File: src/rtl/watch_pkg.sv
// Shared definitions for the watch-format <-> millisecond-count converters.
// Field widths, unit constants, range check and the conversion FSM states.
package watch_pkg;

  localparam int MS_PER_S   = 1000;
  localparam int S_PER_MIN  = 60;
  localparam int MIN_PER_HR = 60;
  localparam int HR_LIMIT   = 100;

  localparam int MS_W  = 10;
  localparam int S_W   = 6;
  localparam int MIN_W = 6;
  localparam int HR_W  = 7;

  // 99:59:59.999 = 359 999 999 ms needs 29 bits.
  localparam int ACC_W = 29;

  typedef enum logic [1:0] {
    IDLE    = 2'd0,
    MUL_HR  = 2'd1,
    MUL_MIN = 2'd2,
    MUL_S   = 2'd3
  } state_t;

  typedef enum logic {
    K_60   = 1'b0,
    K_1000 = 1'b1
  } k_sel_t;

  function automatic logic fields_legal(
    input logic [MS_W-1:0]  ms,
    input logic [S_W-1:0]   s,
    input logic [MIN_W-1:0] min,
    input logic [HR_W-1:0]  hr
  );
    return (ms  < MS_W'(MS_PER_S))    &&
           (s   < S_W'(S_PER_MIN))    &&
           (min < MIN_W'(MIN_PER_HR)) &&
           (hr  < HR_W'(HR_LIMIT));
  endfunction

endpackage

File: src/rtl/watch_mac.sv
// Combinational acc*k + addend with k in {60, 1000}, built from shifts and
// subtracts only. Arithmetic wraps mod 2^ACC_W.
module watch_mac
  import watch_pkg::*;
(
  input  logic [ACC_W-1:0] acc,
  input  k_sel_t           k_sel,
  input  logic [MS_W-1:0]  addend,
  output logic [ACC_W-1:0] result
);

  logic [ACC_W-1:0] x60;
  logic [ACC_W-1:0] x1000;

  always_comb begin
    // 60 = 64 - 4, 1000 = 1024 - 16 - 8
    x60    = (acc << 6) - (acc << 2);
    x1000  = (acc << 10) - (acc << 4) - (acc << 3);
    result = ((k_sel == K_1000) ? x1000 : x60) + ACC_W'(addend);
  end

endmodule

File: src/rtl/watch2count.sv
// Converts hr:min:s.ms into a flat millisecond count by Horner evaluation,
// one shared shift-add MAC step per cycle.
module watch2count
  import watch_pkg::*;
#(
  parameter int BITS = 32
) (
  input  logic            clk,
  input  logic            reset,
  input  logic            start,
  input  logic [9:0]      ms,
  input  logic [5:0]      s,
  input  logic [5:0]      min,
  input  logic [6:0]      hr,
  output logic [BITS-1:0] count,
  output logic            busy,
  output logic            done,
  output logic            err
);

  // Handshake: start is taken only while busy=0 (IDLE); each accepted start
  // yields exactly one done pulse (err qualifies it), unless reset intervenes.
  // start seen while busy is dropped.

  state_t           state;
  state_t           state_nxt;
  logic [MS_W-1:0]  ms_r;
  logic [S_W-1:0]   s_r;
  logic [MIN_W-1:0] min_r;
  logic [ACC_W-1:0] acc;
  logic [ACC_W-1:0] mac_out;
  logic [MS_W-1:0]  mac_addend;
  k_sel_t           mac_k;
  logic             legal;

  assign legal = fields_legal(ms, s, min, hr);

  watch_mac u_mac (
    .acc    (acc),
    .k_sel  (mac_k),
    .addend (mac_addend),
    .result (mac_out)
  );

  always_ff @(posedge clk) begin
    if (reset) state <= IDLE;
    else       state <= state_nxt;
  end

  always_comb begin
    state_nxt = state;
    case (state)
      IDLE:    if (start && legal) state_nxt = MUL_HR;
      MUL_HR:  state_nxt = MUL_MIN;
      MUL_MIN: state_nxt = MUL_S;
      MUL_S:   state_nxt = IDLE;
      default: state_nxt = IDLE;
    endcase
  end

  always_comb begin
    busy       = (state != IDLE);
    mac_k      = K_60;
    mac_addend = '0;
    case (state)
      MUL_HR:  mac_addend = MS_W'(min_r);
      MUL_MIN: mac_addend = MS_W'(s_r);
      MUL_S: begin
        mac_k      = K_1000;
        mac_addend = ms_r;
      end
      default: ;
    endcase
  end

  always_ff @(posedge clk) begin
    if (reset) begin
      ms_r  <= '0;
      s_r   <= '0;
      min_r <= '0;
      acc   <= '0;
      count <= '0;
      done  <= 1'b0;
      err   <= 1'b0;
    end else begin
      done <= 1'b0;
      err  <= 1'b0;
      case (state)
        IDLE: begin
          if (start) begin
            ms_r  <= ms;
            s_r   <= s;
            min_r <= min;
            if (legal) begin
              acc <= ACC_W'(hr);
            end else begin
              // Rejected request answers immediately with a zero count.
              count <= '0;
              done  <= 1'b1;
              err   <= 1'b1;
            end
          end
        end
        MUL_HR, MUL_MIN: acc <= mac_out;
        MUL_S: begin
          count <= BITS'(mac_out);
          done  <= 1'b1;
        end
        default: ;
      endcase
    end
  end

endmodule
File: config.mk
export PLATFORM = ihp-sg13g2
export DESIGN_NAME = watch2count
export DESIGN_NICKNAME = d
export VERILOG_FILES = /design/src/rtl/watch_pkg.sv /design/src/rtl/watch_mac.sv /design/src/rtl/watch2count.sv
export SDC_FILE = /design/constraint.sdc
export NUM_CORES = 1
export LEC_CHECK = 0
export BUFFER_PORTS_ARGS = -buffer_cell sg13g2_buf_1
export CAP_MARGIN = 25
export CORE_MARGIN = 20
export CORE_UTILIZATION = 47
export DETAILED_ROUTE_END_ITERATION = 6
export GPL_ROUTABILITY_DRIVEN = 0
export PLACE_DENSITY = 0.73
export SLEW_MARGIN = 20
export SYNTH_ARGS = -nofsm -noshare
export SYNTH_HDL_FRONTEND = slang
export SYNTH_SLANG_ARGS = --single-unit
File: constraint.sdc
create_clock -name clk -period 3.45 [get_ports clk]
set_clock_uncertainty 0.2 [all_clocks]
set_input_delay 0.1725 -clock clk [delete_from_list [all_inputs] [get_ports clk]]
set_output_delay 0.1725 -clock clk [all_outputs]
set_load 0.01 [all_outputs]
# Word-level counts from Yosys, hierarchy flattened
# Cells that the tools add are included.
[totals]
word_cells = 51
register_bits = 85
in_bits = 32
out_inout_bits = 35
[op_classes]
n_mux = 14
order_cmp = 4
add_sub_neg = 4
bitwise_logic = 1
eq_ne = 7
reduce_logical = 13
[op_table]
columns = ["op", "count"]
rows = [
  ["$sub A29 B29 Y29", 3],
  ["$mux W32", 2],
  ["$pmux W32 S2", 1],
  ["$mux W27", 2],
  ["$pmux W27 S2", 1],
  ["$pmux W10 S3", 1],
  ["$add A29 B10 Y29", 1],
  ["$mux W29", 1],
  ["$lt A6 B6 Y1 const B", 2],
  ["$lt A10 B10 Y1 const B", 1],
  ["$ne A2 B2 Y1 const B", 4],
  ["$pmux W2 S4", 1],
  ["$lt A7 B7 Y1 const B", 1],
  ["$reduce_and A3 Y1", 2],
  ["$reduce_bool A2 Y1", 3],
  ["$eq A2 B2 Y1 const B", 2],
  ["$logic_and A1 B1 Y1", 4],
  ["$reduce_or A2 Y1", 2],
  ["$mux W1", 3],
  ["$eq A2 B1 Y1 const B", 1],
  ["$logic_not A2 Y1", 1],
  ["$mux W2", 1],
  ["$pmux W1 S2", 1],
  ["$reduce_and A2 Y1", 1],
  ["$not A1 Y1", 1],
]

# Depth between registers and ports, before layout
# Gate-level depths: netlist of run 1.
[depth]
word_depth = 7
depth_mapped = 19
depth_no_buf = 13

# By module
# Synthesis of run 1 repeated with hierarchy kept, for this count alone.
[unflattened]
cells_unflattened = 1461
area_unflattened_um2 = 18133.5
[by_module_without_submodules]
columns = ["mod", "cells_each", "seq_area_each_um2", "instances", "area_per_inst_um2"]
rows = [
  ["watch_mac", 951, 0.0, 1, 9720.3],
  ["watch2count", 510, 4115.1, 1, 8413.2],
]

# Worst setup path after synthesis of run 1
# No wires, ideal clock.
[synth_timing]
path_kind = "register to register"
startpoint = "register acc[0]"
endpoint = "register count[28]"
setup_ps = 124
synth_period_minus_slack_ps = 2538
t_arrival_ps = 2214
setup_slack_ps = 912
t_required_ps = 3126
stages_incl_launch_ff = 18
n_path_buf = 4
path_cell_list = "dfrbpq_1 > buf_8 > buf_4 > a21oi_1 > o21ai_1 > o21ai_1 > xor2_1 > a22oi_1 > a21o_1 > a221oi_1 > and4_1 > buf_2 > nand3_1 > or4_1 > buf_4 > nor4_2 > xnor2_1 > o21ai_1"
[synth_between]
elab_chain_cells = 5
word_cells_on_any_way = 6
classes_between = "add/sub (4); mux (2)"
[synth_lines]
columns = ["element", "line_no", "source"]
rows = [
  ["start, declared", "watch2count.sv:30", "logic [ACC_W-1:0] acc;"],
  ["start signal, assigned", "watch2count.sv:95", "acc <= ACC_W'(hr);"],
  ["start signal, assigned", "watch2count.sv:104", "MUL_HR, MUL_MIN: acc <= mac_out;"],
  ["$sub A29 B29 Y29 (2 in a row)", "watch_mac.sv:18", "x1000 = (acc << 10) - (acc << 4) - (acc << 3);"],
  ["$mux W29 *", "watch_mac.sv:19", "result = ((k_sel == K_1000) ? x1000 : x60) + ACC_W'(addend);"],
  ["$add A29 B10 Y29 *", "watch_mac.sv:19", ""],
  ["$pmux W32 S2 *", "watch2count.sv:88", "case (state)"],
  ["end signal, assigned", "watch2count.sv:106", "count <= BITS'(mac_out);"],
  ["end, declared", "watch2count.sv:15", "output logic [BITS-1:0] count,"],
]
# Every way passes the cells marked *; elsewhere a longest branch is shown, timed or not.
# A chain may end at the register's enable or synchronous reset.

# Worst setup path in the final report of run 1
[layout_timing]
startpoint = "register acc[3]"
endpoint = "register count[28]"
# The elaborated chain is that of the path after synthesis.

==> impl_metrics.toml, run 1 <==
[final_layout]
syn2layout_area_growth_pct = 11.6
design_area_sq_mm = 0.0191
nNetsFinal = 1643
fillCellCount = 2108
n_antenna_cell = 0
drive_gt1_share_pct = 2.65

[power_and_ir_drop]
power_density_mw_per_mm2 = 395
seqPwrFrac_pct = 20.9
clock_power_share_pct = 13.6
cellLeakagePower_nw = 1090
p_total_w = 0.00754
p_sw_w = 0.00336
vdd_drop_max_uv = 15300
combPwrFrac_pct = 65.5
p_int_w = 0.00418
p_sw_share_pct = 44.6

[min_path]
hold_path.class = "primary input to flip-flop"
min_path_cells = 6
hp-start = "hr[1]"
min_to = "acc[1]"

[synth]
synthFlopType = "dfrbpq_1"
seq_area_frac_synth_pct = 23.2
ys_ff_latch = 81
ys_warn_count = 1
synth_area_sq_mm = 0.0171
synth.distinct_cells = 40
postSynthAreaPerCell_sq_um = 12.2
netlist_instances = 1406

[clocking]
cts_root_buf = "buf_8"
clk_pin_slew_ns = 0.03
htreeDepth = 4
clk_path_buf_depth = 2
cts_tree = "built"
clk_latency_ns = 0.30
cts_buffers = 17
cts.sinks = 81

[flow_run]
drv_cap = 0

[floorplan]
die_w_microns = 231
core-area_sq_mm = 0.0353
rows = 49
nWellTaps = 0
die_area_sq_mm = 0.0533
die_h_microns = 231
ioPinCount = 67
initial_core_util_pct = 48.5

[placement]
dp_hpwl_microns = 32500
place_area_sq_mm = 0.0179
io_buffers = 63
place_ws_ns = 0.222

[sta]
slew-limit-headroom_pct = 85.8
drv_fanout = 1
finalMaxSlewViolations = 0
worst_slew_pin_slew_ns = 0.357
hold_viol = 0
setup_viol = 0
fmax_mhz = 309
whs_ns = 0.0526
fin_ws_ns = 0.210
post-route-min-period_ns = 3.24
tns_ns = 0
grt_setup_unrepaired = "false"
finalCritPeriodShare_pct = 93.9

[critical_path]
reg2reg_to = "count[28]"
worstSetupPathType = "flip-flop to flip-flop"
cp.arrival_ns = 3.21
required_ns = 3.42
start_kind = "flip-flop"
timing.rr.start = "acc[3]"
endpoint_kind = "flip-flop"
reg2reg_depth = 15
crit_fanout = 8
r2r_slack_ns = 0.21

[global_routing]
grt_usage_pct = 9.84
grt_max_degree = 17
grt_pass1_vias = 9886
antenna_found_initial = 0
grt-ovfl-total = 0
grt_pass1_wl_microns = 63700

[status]
status = "complete, but fails checks"
violations = "fanout limit"

[route]
vias = 10500
drt-pass1-iter-count = 5
wirelength_microns = 40400
drtIter0Drc = 747
via_per_inst = 6.46
final_antenna_net_count = 0
drc_errors = 0
post_drt_wl_per_cell_microns = 24.9
cell families after synthesis:
family / synth area share, %
flops: 23.2
xor+xnor: 10.8
buf+inv: 8.84
other cells: 0.0848
simple gates: 34.6
mux: 2.65
compound gates: 19.8
worst max-delay path, cell delays in order, from the launching register on:
cell,delay (ns)
dfrbpq_1,0.20
buf_1,0.18
buf_1,0.23
nor2b_1,0.18
nor4_1,0.07
a221oi_1,0.28
a22oi_1,0.24
a221oi_1,0.34
o21ai_1,0.21
nor2_1,0.14
a22oi_1,0.10
and4_2,0.15
nand3b_1,0.21
nor4_2,0.19
xnor2_1,0.11
o21ai_1,0.08
through the flow:
step	instances	util, %
after global placement	1563	50.6
final	1624	54.2
after detailed placement	1563	50.6
after floorplan	1488	-
after CTS	1618	54.0
after global routing	1624	54.2
cells in the mapped netlist, types with 23 or more instances:
cell type / n / area share [%]
dfrbpq_1: 81 / 23
nand2b_1: 66 / 3.5
buf_2: 27 / 1.4
buf_1: 67 / 2.8
inv_1: 35 / 1.1
a22oi_1: 44 / 2.8
nand3_1: 61 / 3.2
a221oi_1: 30 / 2.5
xor2_1: 39 / 3.3
nor2_1: 126 / 5.3
a21oi_1: 123 / 6.5
a21o_1: 23 / 1.7
o21ai_1: 117 / 6.2
nand2_1: 187 / 7.9
xnor2_1: 88 / 7.5
nor2b_1: 47 / 2.5
mux2_1: 25 / 2.6
and2_1: 36 / 1.9
nor3_1: 31 / 1.6
layer usage:
metal | vias up | track usage, % | wire [microns]
Metal4 | 8 | 0.439 | 3030
Metal5 | - | 0 | 40
Metal1 | 5216 | - | -
Metal3 | 468 | 14.5 | 17000
Metal2 | 4801 | 25.7 | 20300
what timing repair did:
action                     CTS  global route
gates resized for setup      0             0
hold endpoints to repair    22             0
setup buffers                0             6
hold buffers                23             0
setup endpoints to repair    0             3
final cells by class:
| type | instances | area (sq um) | area share (%) |
|---|---|---|---|
| inverter | 36 | 198 | 1.03 |
| tie | 84 | 610 | 3.19 |
| sequential | 81 | 3970 | 20.8 |
| clock buffer | 17 | 749 | 3.92 |
| multi-input combinational | 1163 | 11600 | 60.8 |
| clock inverter | 15 | 81.6 | 0.427 |
| timing repair buffer | 228 | 1880 | 9.84 |
state kept, by name, indices dropped and copies added, names as in the netlist:
| register | count |
|---|---|
| state | 2 |
| acc | 26 |
| done | 1 |
| err | 1 |
| ms_r | 10 |
| s_r | 6 |
| count | 29 |
| min_r | 6 |
placed cells by master (no fill, tap or decap), types with 2 or more instances in the layout:
cell type      count
or2_1             19
a21oi_1          123
nand2b_1          66
nand3b_1          16
nor2b_2            2
nor2_1           126
a221oi_1          30
and3_1             7
nor3_1            31
dlygate4sd3_1     23
mux2_1            25
or3_1             11
or4_1              7
nand4_1           21
a22oi_1           44
a21o_1            23
nor4_1            13
buf_2             10
tielo              3
xor2_1            39
buf_1            195
xnor2_1           88
inv_1             50
nor3_2             2
dfrbpq_1          81
tiehi             81
and2_1            36
buf_16            16
nor4_2             6
nor2b_1           47
and4_1            11
nand3_1           61
o21ai_1          117
nand2_1          187
nor2_2             2
worst max path at each step:
stage / from / to / cells after the start
2_1_floorplan: acc[0] / count[28] / 17
3_3_place_gp: acc[5] / count[28] / 15
3_5_place_dp: acc[5] / count[28] / 15
4_1_cts: acc[5] / count[28] / 15
5_1_grt: acc[5] / count[28] / 15
6_report: acc[3] / count[28] / 15
power groups by stage:
stage          registers [W]  logic (W)  clock network [W]
6_report             0.00158    0.00494            0.00103
5_1_grt              0.00159    0.00544            0.00108
4_1_cts              0.00158    0.00483            0.00104
3_5_place_dp         0.00159    0.00477                  0
3_3_place_gp         0.00158    0.00470                  0
2_1_floorplan        0.00150    0.00387                  0
Note: power is estimated with default switching activity, not from simulation.
==> run 2: changes to the inputs <==
CORE_ASPECT_RATIO = 1.1   (was default)
GPL_TIMING_DRIVEN = 0   (was default)
==> run 2 against run 1 <==
Net effect: the run still ends with fanout limit unresolved; final cell count rose by 6.9%; combinational power rose by 12%; non-clock buffer count rose by 112; sequential power fell by 4%; critical path type unchanged; first-iteration DRC count rose by 35%; critical endpoint unchanged; count of clock-buffer cells in the layout did not move; hold slack got worse by 0.019 ns.
==> impl_metrics.toml, run 2 (same netlist as run 1, synthesis figures left out) <==
[status]
status = "complete, but fails checks"
violations = "fanout limit"

[global_routing]
grt_max_degree = 17
grt_pass1_wl_microns = 74800
grt_pass1_vias = 10600
grt-ovfl-total = 0
antenna_found_initial = 0
grt_usage_pct = 12.2

[route]
via_per_inst = 6.60
drt-pass1-iter-count = 5
post_drt_wl_per_cell_microns = 28.5
vias = 11500
drtIter0Drc = 1010
wirelength_microns = 49500
final_antenna_net_count = 0
drc_errors = 0

[sta]
slew-limit-headroom_pct = 87.7
finalMaxSlewViolations = 0
worst_slew_pin_slew_ns = 0.307
fmax_mhz = 299
fin_ws_ns = 0.103
tns_ns = 0
hold_viol = 0
drv_fanout = 1
finalCritPeriodShare_pct = 97.0
setup_viol = 0
post-route-min-period_ns = 3.35
whs_ns = 0.0340

[floorplan]
core-area_sq_mm = 0.0357
ioPinCount = 67
nWellTaps = 0
initial_core_util_pct = 48.0
die_w_microns = 222
rows = 52
die_area_sq_mm = 0.0533
die_h_microns = 240

[clocking]
htreeDepth = 4
clk_path_buf_depth = 2
clk_latency_ns = 0.30
cts_tree = "built"
cts.sinks = 81
cts_root_buf = "buf_8"
clk_pin_slew_ns = 0.03
cts_buffers = 17

[placement]
io_buffers = 62
dp_cells = 1652
dp_hpwl_microns = 39700
place_ws_ns = -0.222
place_area_sq_mm = 0.0189

[critical_path]
required_ns = 3.42
crit_fanout = 8
endpoint_kind = "flip-flop"
start_kind = "flip-flop"
worstSetupPathType = "flip-flop to flip-flop"
cp.arrival_ns = 3.32

[final_layout]
syn2layout_area_growth_pct = 19.5
final_common_cell = "buf_1"
mostFrequentLayoutCells = "224 x buf_1, 186 x nand2_1, 126 x nor2_1"
design_area_sq_mm = 0.0205
reg.largest.list = "count x29, acc x26, ms_r x10"
drive_gt1_share_pct = 7.55
fin_cells = 1736
nNetsFinal = 1755
n_antenna_cell = 0
largest-register = "count"
largest_reg_flops = 29

[power_and_ir_drop]
power_density_mw_per_mm2 = 394
cellLeakagePower_nw = 1040
vdd_drop_max_uv = 14500

[min_path]
hold_path.class = "primary input to flip-flop"

[flow_run]
drv_cap = 0
[run 2: what timing repair did]
action                                  CTS  global route
pin swaps                                 6            19
endpoints found under the setup margin   18            26
gates resized for setup                   8            30
hold buffers                             22             1
endpoints found under the hold margin    22             1
setup buffers                             6            23
[run 2: routing by layer]
layer	routed length (microns)	global-route usage [%]
Metal5	215	0
Metal3	18800	16.6
Metal4	6730	2.36
Metal2	23800	31.5
[run 2: stage by stage]
| stage | utilization (%) | power (W) |
|---|---|---|
| 6_report | 57.4 | 0.00807 |
| 4_1_cts | 56.5 | 0.00782 |
| 3_5_place_dp | 53.0 | 0.00665 |
| 2_1_floorplan | - | 0.00538 |
| 5_1_grt | 57.4 | 0.00862 |
| 3_3_place_gp | 50.9 | 0.00642 |
[run 2: critical path, cell delays in order (launching register included)]
cell	delay, ns
dfrbpq_1	0.22
buf_16	0.09
buf_2	0.15
xor2_1	0.24
buf_1	0.13
nand2_1	0.05
a22oi_1	0.16
a221oi_1	0.14
buf_4	0.11
buf_1	0.14
or3_1	0.20
a221oi_1	0.19
xor2_1	0.15
mux2_1	0.20
or4_1	0.23
or4_1	0.17
buf_4	0.10
nor4_2	0.16
xnor2_1	0.10
o21ai_1	0.08
[run 2: cell type report]
cell class                      count  area (sq um)
Tie cell                           84           610
Fill cell                        2107         15200
Sequential cell                    81          3970
Multi-Input combinational cell   1163         11700
Clock inverter                     15          81.6
Timing Repair Buffer              216          1870
Clock buffer                       17           749
Buffer                            124          1320
Inverter                           36           201
[run 2: worst paths after layout]
kind	startpoint	end	slack, ns	cells after the start
min reg2reg	count[22]	count[22]	0.09	2
max	acc[7]	count[28]	0.10	19
min	hr[0]	acc[0]	0.03	6
max reg2reg	acc[7]	count[28]	0.10	19
[run 2: report_power, final]
group | switching (W) | internal, W
combinational | 0.00323 | 0.00229
clock | 0.000332 | 0.000707
sequential | 0.0000593 | 0.00145
total | 0.00362 | 0.00445
==> run 3: changes to the inputs <==
CELL_PAD_IN_SITES_DETAIL_PLACEMENT = 0   (was default)
CELL_PAD_IN_SITES_GLOBAL_PLACEMENT = 2   (was default)
CORE_UTILIZATION = 39   (was 47)
PLACE_DENSITY = 0.92   (was 0.73)
==> run 3 against run 2 <==
Net effect: the run still ends with fanout limit unresolved; sequential share of layout area about the same; setup slack lost 0.054 ns; global-route usage decreased by 1.2 points; design area is 0.12% higher; total power is 1.6% higher; largest power group unchanged.
==> impl_metrics.toml, run 3 (same netlist as run 1, synthesis figures left out) <==
[status]
status = "complete, but fails checks"
violations = "fanout limit"

[final_layout]
nNetsFinal = 1753
mostFrequentLayoutCells = "217 x buf_1, 185 x nand2_1, 126 x nor2_1"
fillCellCount = 2761
final_common_cell = "buf_1"
largest_reg_flops = 29
drive_gt1_share_pct = 7.84
reg.largest.list = "count x29, acc x26, ms_r x10"
largest-register = "count"
syn2layout_area_growth_pct = 19.7
n_antenna_cell = 0

[critical_path]
start_kind = "flip-flop"
reg2reg_to = "count[28]"
endpoint_kind = "flip-flop"
startpoint = "acc[1]"
worstSetupPathType = "flip-flop to flip-flop"
r2r_slack_ns = 0.05
reg2reg_depth = 20
crit_fanout = 8
cp.arrival_ns = 3.38
timing.rr.start = "acc[1]"
required_ns = 3.43

[clocking]
cts_tree = "built"
cts_buffers = 17
clk_pin_slew_ns = 0.03
cts.sinks = 81
htreeDepth = 4
clk_latency_ns = 0.30
clk_path_buf_depth = 2
cts_root_buf = "buf_8"

[floorplan]
ioPinCount = 67
rows = 57
die_area_sq_mm = 0.0623
initial_core_util_pct = 39.9
die_h_microns = 260
die_w_microns = 240
core-area_sq_mm = 0.0429
nWellTaps = 0

[min_path]
hold_path.class = "primary input to flip-flop"
min_path_cells = 5
hp-start = "hr[5]"
min_to = "acc[5]"

[sta]
finalMaxSlewViolations = 0
slew-limit-headroom_pct = 85.3
worst_slew_pin_slew_ns = 0.370
setup_viol = 0
finalCritPeriodShare_pct = 98.6
hold_viol = 0
fmax_mhz = 294
post-route-min-period_ns = 3.40
drv_fanout = 1
fin_ws_ns = 0.0488

[power_and_ir_drop]
cellLeakagePower_nw = 1480
combPwrFrac_pct = 68.9
p_total_w = 0.00819
power_density_mw_per_mm2 = 400
p_int_w = 0.00447
vdd_drop_max_uv = 7470
clock_power_share_pct = 12.7
seqPwrFrac_pct = 18.4
p_sw_w = 0.00372
p_sw_share_pct = 45.4

[placement]
io_buffers = 62
place_ws_ns = -0.408
dp_hpwl_microns = 43100

[route]
vias = 11300
final_antenna_net_count = 0
drt-pass1-iter-count = 4
drc_errors = 0
post_drt_wl_per_cell_microns = 30.4
wirelength_microns = 52700
drtIter0Drc = 902
via_per_inst = 6.54

[global_routing]
antenna_found_initial = 0
grt_pass1_vias = 10800
grt_max_degree = 17
grt_usage_pct = 11.0
grt_pass1_wl_microns = 78500
grt-ovfl-total = 0

[flow_run]
drv_cap = 0
## run 3: cell count changes in the layout (fill, tap and decap cells not counted), sizes merged
cell,before,now
buf,334,331
dlygate4sd3,23,24
## run 3: timing repair
item,4_1_cts,5_1_grt
pin swaps,6,20
hold buffers,24,0
setup endpoints to repair,22,33
hold endpoints to repair,22,0
gates resized for setup,12,33
setup buffers,8,18
## run 3: cell type report
class | count | area (sq um) | area share, %
clock inverters | 15 | 81.6 | 0.399
tie cells | 84 | 610 | 2.98
inverters | 36 | 201 | 0.983
flip-flops and latches | 81 | 3970 | 19.4
repair buffers | 214 | 1890 | 9.25
clock buffers | 17 | 749 | 3.66
multi-input cells | 1163 | 11700 | 56.9
plain buffers | 124 | 1320 | 6.43
## run 3: per-layer routing
layer	routed length (microns)	part of all wire (%)	GRT usage, %
Metal2	26500	50	28.8
Metal3	21700	41	15.9
Metal4	4560	8.6	0.648
Metal5	29	0.055	0
## run 3: power by group through the flow
stage | Clock [W] | Sequential [W] | Combinational [W]
finish | 0.00104 | 0.00151 | 0.00564
global route | 0.00109 | 0.00152 | 0.00615
CTS | 0.00106 | 0.00151 | 0.00541
detailed placement | 0 | 0.00152 | 0.00527
global placement | 0 | 0.00152 | 0.00512
floorplan | 0 | 0.00150 | 0.00387
## run 3: worst max path at each step
stage	to
2_1_floorplan	count[28]
3_3_place_gp	count[25]
3_5_place_dp	count[28]
4_1_cts	count[25]
5_1_grt	count[28]
6_report	count[28]
## run 3: worst max-delay path, cell delays in order, from the launching register on
cell and delay [ns]:
dfrbpq_1 0.19, buf_8 0.08, buf_8 0.07, buf_1 0.19, buf_4 0.17, buf_2 0.16, nor3_1 0.09, nor3_2 0.20
nand2_2 0.09, buf_1 0.16, o21ai_1 0.27, a21o_1 0.24, a221oi_1 0.19, buf_1 0.11, buf_1 0.06, and4_1 0.09
nor4_2 0.18, nand3b_1 0.17, nor4_2 0.16, xnor2_1 0.11, o21ai_1 0.09
## run 3: per-stage QoR
step                      setup TNS [ns]  utilization [%]  instance area [sq um]  hold WS (ns)  cells
after floorplan                        0                -                  17700        0.0704   1488
after global placement                 0             42.3                  18200        0.0749   1550
after detailed placement           -5.22             44.1                  18900        0.0762   1652
after CTS                              0             47.1                  20200       0.00715   1716
after global routing              -0.154             47.7                  20500        0.0436   1734
final                                  0             47.7                  20500       0.00975   1734
